<file path="config.mk">
export PLATFORM = ihp-sg13g2
export DESIGN_NAME = map_access_arbiter
export DESIGN_NICKNAME = d
export VERILOG_FILES = /design/src/rtl/map_access_arbiter.sv
export SDC_FILE = /design/constraint.sdc
export NUM_CORES = 1
export LEC_CHECK = 0
export BUFFER_PORTS_ARGS = -buffer_cell sg13g2_buf_2
export CELL_PAD_IN_SITES_DETAIL_PLACEMENT = 0
export CELL_PAD_IN_SITES_GLOBAL_PLACEMENT = 1
export CORE_UTILIZATION = 35
export DETAILED_ROUTE_END_ITERATION = 10
export PLACE_DENSITY = 0.71
export SYNTH_ARGS = -nofsm -noshare
export SYNTH_HDL_FRONTEND = slang
export SYNTH_SLANG_ARGS = --single-unit
</file>
<file path="constraint.sdc">
create_clock -name clk -period 3.8 [get_ports clk]
set_input_delay 0.76 -clock clk [delete_from_list [all_inputs] [get_ports clk]]
set_output_delay 0.76 -clock clk [all_outputs]
set_load 0.01 [all_outputs]
</file>
<file path="src/rtl/map_access_arbiter.sv">
// Map RAM arbiter: shares the single-port wall map between the VGA renderer
// (never stalls), the game logic (req/gnt handshake) and a full-map clear.
module map_access_arbiter #(
    parameter int unsigned MAP_W  = 64,
    parameter int unsigned MAP_H  = 44,
    parameter int unsigned ADDR_W = 12
) (
    input  logic              clk,
    input  logic              rst_n,
    input  logic [5:0]        vga_req_x,
    input  logic [5:0]        vga_req_y,
    output logic              vga_is_wall,
    input  logic              game_req,
    input  logic              game_we,
    input  logic [5:0]        game_x,
    input  logic [5:0]        game_y,
    input  logic              game_wdata,
    output logic              game_gnt,
    output logic              game_rvalid,
    output logic              game_rdata,
    input  logic              clear_start,
    output logic              clear_busy,
    output logic              clear_done,
    output logic              mem_en,
    output logic              mem_we,
    output logic [ADDR_W-1:0] mem_addr,
    output logic              mem_wdata,
    input  logic              mem_rdata
);

    localparam int unsigned CLR_LAST = MAP_H * MAP_W - 1;

    typedef enum logic {
        ST_IDLE  = 1'b0,
        ST_CLEAR = 1'b1
    } state_t;

    state_t              r_state;
    state_t              w_state_nxt;
    logic [ADDR_W-1:0]   r_clr_cnt;
    logic [ADDR_W-1:0]   w_clr_cnt_nxt;
    logic                w_clr_write;
    logic                w_clear_done_nxt;
    logic                r_clear_busy;
    logic                r_clear_done;

    logic [ADDR_W-1:0]   w_vga_addr;
    logic [ADDR_W-1:0]   r_vga_addr;
    logic                r_vga_valid;
    logic                r_vga_pend;
    logic                r_vga_is_wall;
    logic                w_vga_access;

    logic [ADDR_W-1:0]   w_game_addr;
    logic                w_game_oob;
    logic                w_game_grant;
    logic                r_game_rvalid;
    logic                r_game_oob;

    assign w_vga_addr   = ADDR_W'({vga_req_y, vga_req_x});
    assign w_game_addr  = ADDR_W'({game_y, game_x});
    assign w_vga_access = !r_vga_valid || (w_vga_addr != r_vga_addr);
    assign w_game_oob   = (32'(game_y) >= MAP_H);

    // State register
    always_ff @(posedge clk or negedge rst_n) begin
        if (!rst_n) begin
            r_state <= ST_IDLE;
        end else begin
            r_state <= w_state_nxt;
        end
    end

    // Next state, clear sequencing and game grant; VGA slots pre-empt both
    always_comb begin
        w_state_nxt      = r_state;
        w_clr_cnt_nxt    = r_clr_cnt;
        w_clr_write      = 1'b0;
        w_clear_done_nxt = 1'b0;
        w_game_grant     = 1'b0;
        case (r_state)
            ST_IDLE: begin
                if (clear_start) begin
                    w_state_nxt   = ST_CLEAR;
                    w_clr_cnt_nxt = '0;
                end else if (game_req && !w_vga_access) begin
                    w_game_grant = 1'b1;
                end
            end
            ST_CLEAR: begin
                if (!w_vga_access) begin
                    w_clr_write = 1'b1;
                    if (r_clr_cnt == ADDR_W'(CLR_LAST)) begin
                        w_state_nxt      = ST_IDLE;
                        w_clear_done_nxt = 1'b1;
                    end else begin
                        w_clr_cnt_nxt = r_clr_cnt + ADDR_W'(1);
                    end
                end
            end
            default: begin
                w_state_nxt = ST_IDLE;
            end
        endcase
    end

    // RAM port mux: VGA first, then granted in-range game access, then clear write
    always_comb begin
        mem_en    = 1'b0;
        mem_we    = 1'b0;
        mem_addr  = '0;
        mem_wdata = 1'b0;
        if (w_vga_access) begin
            mem_en   = 1'b1;
            mem_addr = w_vga_addr;
        end else if (w_game_grant && !w_game_oob) begin
            mem_en    = 1'b1;
            mem_we    = game_we;
            mem_addr  = w_game_addr;
            mem_wdata = game_wdata;
        end else if (w_clr_write) begin
            mem_en    = 1'b1;
            mem_we    = 1'b1;
            mem_addr  = r_clr_cnt;
            mem_wdata = 1'b0;
        end
    end

    // Clear counter and clear status flags
    always_ff @(posedge clk or negedge rst_n) begin
        if (!rst_n) begin
            r_clr_cnt    <= '0;
            r_clear_busy <= 1'b0;
            r_clear_done <= 1'b0;
        end else begin
            r_clr_cnt    <= w_clr_cnt_nxt;
            r_clear_busy <= (w_state_nxt == ST_CLEAR);
            r_clear_done <= w_clear_done_nxt;
        end
    end

    // Last VGA address tracking and wall capture one cycle after the fetch
    always_ff @(posedge clk or negedge rst_n) begin
        if (!rst_n) begin
            r_vga_addr    <= '0;
            r_vga_valid   <= 1'b0;
            r_vga_pend    <= 1'b0;
            r_vga_is_wall <= 1'b0;
        end else begin
            r_vga_pend <= w_vga_access;
            if (w_vga_access) begin
                r_vga_addr  <= w_vga_addr;
                r_vga_valid <= 1'b1;
            end
            if (r_vga_pend) begin
                r_vga_is_wall <= mem_rdata;
            end
        end
    end

    // Game read return tracking; out-of-map reads report a wall
    always_ff @(posedge clk or negedge rst_n) begin
        if (!rst_n) begin
            r_game_rvalid <= 1'b0;
            r_game_oob    <= 1'b0;
        end else begin
            r_game_rvalid <= w_game_grant && !game_we;
            r_game_oob    <= w_game_oob;
        end
    end

    assign vga_is_wall = r_vga_is_wall;
    assign game_gnt    = w_game_grant;
    assign game_rvalid = r_game_rvalid;
    assign game_rdata  = r_game_rvalid && (r_game_oob || mem_rdata);
    assign clear_busy  = r_clear_busy;
    assign clear_done  = r_clear_done;

endmodule

</file>
==> summary.md, run 1 <==
| Metric | Value |
|---|---|
| Sum Neg Setup Slack | 0 ps |
| Flops & latches, synth | 31 |
| Clock skew | ~8.8 ps |
| Simple-Gate Fraction of Synth Area | 0.261 |
| Top-count cell post-synth | dfrbpq_1 |
| Syn Std Cell Area | around 3300 sq um |
| Syn_nets | 245 |
| RR Startpoint | r_vga_addr[11] |
| Seq/Total Area, Yosys | 0.461 |
| Complex-gate fraction of the synthesized area | 0.132 |
| Primary FF master, synth | dfrbpq_1 |
| H-tree Lvls | 3 |
| Endpoints failing hold | 0 |
| Die H | ~130 microns |
| Worst hold path stage count | 1 |
| Total GRT Usage | 0.0594 |
| CP Max Fanout | 8 |
| Hold Crit Class | reg -> reg |
| Mean routed wirelength per cell | between 20 and 30 microns |
| Mean Syn Cell Area | roughly 15 sq um |
| CP endpoint kind | output port |
| Relative slew slack | 0.852 |
| Synthesis Warnings | 1 |
| Tmin final | about 2800 ps |
| R2R depth | 11 |
| Count of final setup violators | 0 |
| Share of layout cells above drive strength 1 | 0.236 |
| Worst-skew pair later-pin latency | about 220 ps |
| Hpwl dp | 5.84 mm |
| Reg power frac | 0.680 |
| Post-CTS Setup Inserts | 0 |
| Cells after Synth | 214 |
| Psw | approximately 0.10 mW |
| Total gr overflow | 0 |
| Filler cell count in the final layout | 588 |
| Max-fanout violation count | 0 |
| Sequential standard cell area | between 1500 and 2000 sq um |
| Total power draw | 0.652 mW |
| Post-CTS Hold Fix Bufs | 0 |
| Core ar. | around 9100 sq um |
| Maxcap violations | 0 |
| Clock tree buffer depth | 2 |
| Status | finished, final reports clean |
| Final #Nets | ~300 |
| Placer's final routability congestion estimate | approximately 0.46 |
| Tcrit/Tclk final | 0.741 |
| Largest net degree at the start of global routing | 9 |
| FF-to-FF End | r_clr_cnt[0] |
| WP data required | approximately 3000 ps |
| Logic pwr share | 0.063 |
| Max Slew Vio Count | 0 |
| DRC Markers | 0 |
| Vias after detailed routing | around 1700 |
| Int Pwr | around 0.55 mW |
| CTS Root Cell | buf_4 |
| Initial antenna violation count | 0 |
| Fmax | 0.355 GHz |
| Synth cell count leaders | dfrbpq_1, nand2_1, o21ai_1 |
| Distinct cells, synth | 32 |
| Post-synthesis mux area share | 0.00551 |
| Arrival time at the worst endpoint | ~2100 ps |
| Hold_sp | vga_is_wall |
| ANT nets after route | 0 |
| Initial Util | 0.361 |
| CTS tree | built |
| Initial drt markers | between 100 and 150 |
| Power density over the cells | between 150 and 200 nW/um^2 |
| # resized after CTS | 0 |
| I/O pin cnt | 52 |
| Die width | 132 microns |
| Worst Setup Start Kind | primary input |
| Maximum vdd drop | roughly 0.0021 V |
| Area delta synth->final | 15.3% |
| Area occupied by multi-input gates | 1490 sq um |
| Switching Fraction | 0.159 |
| Port bufs | between 50 and 60 |
| Vias per inst | just over 6 |
| DRT Pass-1 Iters | 4 |
| First-pass GRT wire length | 11.2 mm |
| Critical path type | in -> out |
| Row Count | 25 |
| CTS Sinks | 31 |
| Static leakage power | ~350 nW |
| Largest family of logic cells by synthesized area | simple AND/OR/NAND/NOR gates |
| WL final | 7.25 mm |
| Largest cells by area after synthesis | dfrbpq_1, o21ai_1, nand2_1, xor2_1, nand3_1 |
| Worst-Margin Slew | approximately 370 ps |
| XOR/XNOR Fraction of Synth Area | 0.0529 |
| Clock transition at path regs | 30 ps |
| Synth area leader | dfrbpq_1 |
| TritonCTS Buffers | 9 |
| Clock network fraction of design power | 0.256 |
| R2R setup slack | approximately 1900 ps |
| Top cell type's share of synthesized area | 0.461 |
| Vias in the first global route | 1714 |
| RSZ-0062 raised after global routing | no |
| Antenna Cells | 0 |
| Hold EP | vga_is_wall |
| Die area | ~17000 sq um |
| TAP cells | 0 |
worst max-delay path by stage:
stage                             from     endpoint  slack [ps]  cells after the start
after floorplan           vga_req_x[3]  mem_addr[0]        1450                      7
after global placement    vga_req_x[3]  mem_addr[1]         990                      9
after detailed placement  vga_req_y[5]  mem_addr[0]         970                      9
after CTS                 vga_req_y[5]  mem_addr[0]         970                      9
after global routing      vga_req_x[3]  mem_addr[8]         860                     10
final                     vga_req_x[3]  mem_addr[1]         980                      9
critical path, cell delays in order:
cell     delay (ps)
buf_2            70
xor2_1          100
nor4_1          230
and4_2          290
inv_4            50
buf_1           120
buf_1           170
o21ai_1         140
buf_2           120
layer usage:
metal / track usage / wire length (microns)
Metal4: 0 / 146
Metal2: 0.150 / 3870
Metal5: 0 / 0
Metal3: 0.0946 / 3230
per-stage QoR:
step	hold WS, ps	util	std cells	worst slack, ps	area (sq um)
global placement	305	0.401	261	994	3660
floorplan	296	-	214	1450	3290
CTS	320	0.416	271	967	3800
detailed placement	307	0.401	261	968	3660
global route	332	0.416	271	860	3800
finish	317	0.416	271	984	3800
sequential cells by signal, summed over array words and instances, names as in the netlist:
| signal | cells |
|---|---|
| r_clr_cnt | 12 |
| r_vga_addr | 12 |
| clear_busy | 1 |
| clear_done | 1 |
| game_rvalid | 1 |
| r_game_oob | 1 |
| r_vga_pend | 1 |
| r_vga_valid | 1 |
| vga_is_wall | 1 |
cell families after synthesis:
family,count (synthesis)
muxes,1
and+or+nand+nor,93
xor gates and xnor gates,12
AOI/OAI and AO/OA,45
DFF,31
buffers and inverters,31
other,1
placed cells by master (no fill, tap or decap), drive strengths merged, types with 2 or more instances in the layout:
| cell | netlist | layout |
|---|---|---|
| buf | 22 | 78 |
| dfrbpq | 31 | 31 |
| nand2 | 25 | 25 |
| o21ai | 24 | 24 |
| nand3 | 14 | 14 |
| nor2 | 14 | 14 |
| and2 | 13 | 13 |
| a21oi | 13 | 13 |
| xor2 | 11 | 11 |
| inv | 9 | 10 |
| or4 | 7 | 7 |
| nand4 | 5 | 5 |
| nor3 | 5 | 5 |
| a22oi | 4 | 4 |
| and4 | 3 | 3 |
| nor4 | 2 | 2 |
| nor2b | 2 | 2 |
| a21o | 2 | 2 |
| a221oi | 2 | 2 |
cell type report:
cell class,instances,area share
multi-input combinational,151,0.391
tie,1,0.00191
clock buffer,9,0.0344
clock inverter,1,0.00143
sequential,31,0.400
timing repair buffer,69,0.156
inverter,9,0.0143
power by group through the flow:
stage | combinational, mW | clock (mW) | sequential, mW
floorplan | 0.0169 | 0 | 0.448
global placement | 0.0418 | 0 | 0.448
detailed placement | 0.0417 | 0 | 0.448
CTS | 0.0418 | 0.170 | 0.444
global route | 0.0457 | 0.186 | 0.444
finish | 0.0413 | 0.167 | 0.444
No activity file was read; power rests on OpenSTA's default activity.
==> run 2, diff against run 1 <==
Settings changed: PLACE_DENSITY 0.71 to 0.74.
Clock period 3.8 ns to 2.32 ns, I/O delays scaled along.
==> run 2 against run 1 <==
Net effect:
- wire length rose by 3.2%
- count of clock-buffer cells in the layout did not move
- flip-flop and latch count did not move
- critical path depth fell by 1
- sequential share of layout area fell by 0.17 points
- final area rose by 0.43%
- clock power rose by 65%
- critical path type unchanged
==> summary.md, run 2 (synthesis gave the netlist of run 1 again) <==
| Metric | Value |
|---|---|
| I/O pin cnt | 52 (unchanged) |
| Initial antenna violation count | 0 (unchanged) |
| Total power draw | 1.07 mW (was 0.652 mW) |
| Fmax | around 0.48 GHz |
| Vias in the first global route | 1729 (was 1714) |
| H-tree Lvls | 3 (unchanged) |
| Max-fanout violation count | 0 (unchanged) |
| ANT nets after route | 0 (unchanged) |
| Filler cell count in the final layout | 602 (was 588) |
| CP endpoint kind | output port (unchanged) |
| Tmin final | 2070 ps |
| Total GRT Usage | 0.0599 (was 0.0594) |
| Fin area | 3810 sq um (was 3800 sq um) |
| Commonest cells after routing, fill and taps aside | buf_2, dfrbpq_1, nand2_1 (unchanged) |
| Maximum vdd drop | 0.00233 V (was 0.00209 V) |
| Maxcap violations | 0 (unchanged) |
| Relative slew slack | 0.861 (was 0.852) |
| Metal2 usage | 0.153 (was 0.150) |
| Grt Metal4 use | 0 (unchanged) |
| Area occupied by multi-input gates | 1490 sq um (unchanged) |
| Worst-Margin Slew | 347 ps (was 371 ps) |
| Critical path type | in -> out (unchanged) |
| Post-CTS Hold Fix Bufs | 0 (unchanged) |
| Status | finished, final reports clean (unchanged) |
| WL final | 7.48 mm (was 7.25 mm) |
| DP Worst Slack | 230 ps (was 968 ps) |
| Die H | 132 microns (unchanged) |
| Post-route insts no fill | 273 (was 271) |
| Sum Neg Setup Slack | 0 ps (unchanged) |
| Count of final setup violators | 0 (unchanged) |
| Slowest stage cell, crit path | and4_2 (unchanged) |
| Hpwl dp | 6.06 mm (was 5.84 mm) |
| WP data required | 1860 ps (was 3040 ps) |
| Row Count | 25 (unchanged) |
| Worst Setup Start Kind | primary input (unchanged) |
| Final core utilization | 0.418 (was 0.416) |
| Worst-skew pair later-pin latency | 220 ps (about the same) |
| GRT Metal3 Usage | 0.0942 (was 0.0946) |
| Vias per inst | 5.98 (was 6.11) |
| Static leakage power | 343 nW (was 347 nW) |
| Largest net degree at the start of global routing | 9 (unchanged) |
| Setup ws final | 250 ps (was 984 ps) |
| Dpl cells | 263 (was 261) |
| Crit-path max cell delay | 290 ps (about the same) |
| Clock transition at path regs | 30 ps (about the same) |
| CP Cell Sequence | buf_2 -> xor2_1 -> nor4_1 -> and4_2 -> inv_4 -> buf_1 -> o21ai_1 -> buf_2 (was buf_2 -> xor2_1 -> nor4_1 -> and4_2 -> inv_4 -> buf_1 -> buf_1 -> o21ai_1 -> buf_2) |
| Sequential standard cell area | 1520 sq um (unchanged) |
| Initial Util | 0.361 (unchanged) |
| Area delta synth->final | 15.8% (was 15.3%) |
| Metal2 wire length | 3.97 mm (was 3.87 mm) |
| Tcrit/Tclk final | 0.892 |
| Die area | 17400 sq um (unchanged) |
| Antenna Cells | 0 (unchanged) |
| Hold Crit Class | reg -> reg (unchanged) |
| CTS Root Cell | buf_4 (unchanged) |
| TAP cells | 0 (unchanged) |
| Core ar. | 9120 sq um (unchanged) |
| Placer's final routability congestion estimate | 0.470 (was 0.464) |
| First-pass GRT wire length | 11.3 mm (was 11.2 mm) |
| Mean routed wirelength per cell | 27.4 microns (was 26.7 microns) |
| DRT Pass-1 Iters | 4 (unchanged) |
| Initial drt markers | 138 (was 104) |
| Metal4 WL | 68 microns (was 146 microns) |
| Die width | 132 microns (unchanged) |
| Top cell by count, worst path | buf_2 |
| CP Max Fanout | 7 (was 8) |
| Clock tree buffer depth | 2 (unchanged) |
| Post-CTS Setup Inserts | 0 (unchanged) |
| CTS tree | built (unchanged) |
| Vias after detailed routing | 1632 (was 1656) |
| Commonest non-fill, non-tap cell in the layout | buf_2 (unchanged) |
| TritonCTS Buffers | 9 (unchanged) |
| Metal3 wire length | 3.44 mm (was 3.23 mm) |
| Total gr overflow | 0 (unchanged) |
| DRC Markers | 0 (unchanged) |
| Largest registers | r_clr_cnt: 12 flops, r_vga_addr: 12 flops (unchanged) |
| Arrival time at the worst endpoint | 1610 ps (was 2060 ps) |
| GRT Max-Usage Layer | Metal2 (unchanged) |
| Share of layout cells above drive strength 1 | 0.238 (was 0.236) |
| # resized after CTS | 0 (unchanged) |
| CTS Sinks | 31 (unchanged) |
| Final #Nets | 305 (was 303) |
| Dpl cell area | 3680 sq um (was 3660 sq um) |
| Endpoints failing hold | 0 (unchanged) |
| Hold_ws | 322 ps (was 317 ps) |
| Max Slew Vio Count | 0 (unchanged) |
| RSZ-0062 raised after global routing | no (unchanged) |
| Clock skew | 5.79 ps (was 8.83 ps) |
| Port bufs | 51 (unchanged) |
| Power density over the cells | 281 nW/um^2 (was 172 nW/um^2) |
## run 2: cell types whose count changed in the layout (fill, tap and decap cells not counted)
cell   previous run  this run
buf_1            18        19
buf_2            51        52
## run 2: area by class of cell
class / instances / area share
clock buffer: 9 / 0.0343
clock inverter: 1 / 0.00143
inverter: 9 / 0.0143
multi-input combinational: 151 / 0.390
sequential: 31 / 0.398
tie: 1 / 0.00190
timing repair buffer: 71 / 0.160
## run 2: path summary, 6_finish.rpt
path | from | end | slack [ps] | depth (start not counted)
max | vga_req_x[3] | mem_addr[1] | 250 | 8
min | vga_is_wall | vga_is_wall | 320 | 1
max reg2reg | r_vga_addr[11] | r_clr_cnt[3] | 670 | 9
min reg2reg | vga_is_wall | vga_is_wall | 320 | 1
max in group asynchronous | rst_n | game_rvalid | 1330 | 3
min in group asynchronous | rst_n | r_clr_cnt[5] | 450 | 1
## run 2: power by group
| group | switching [mW] | total, mW | internal (mW) |
|---|---|---|---|
| clock network | 0.133 | 0.276 | 0.143 |
| logic | 0.0350 | 0.0682 | 0.0332 |
| registers | 0.00577 | 0.727 | 0.721 |
| total | 0.174 | 1.07 | 0.897 |
## run 2: worst max-delay path: cells and delay by family
| kind | cells | cell delay [ps] |
|---|---|---|
| compound gates | 1 | 140 |
| buf+inv | 4 | 370 |
| simple gates | 2 | 530 |
| xor+xnor | 1 | 100 |
## run 2: per-layer routing
layer | share of wire | up-vias
Metal1 | - | 868
Metal2 | 0.53 | 745
Metal3 | 0.46 | 19
Metal4 | 0.0091 | 0
Metal5 | 0 | -
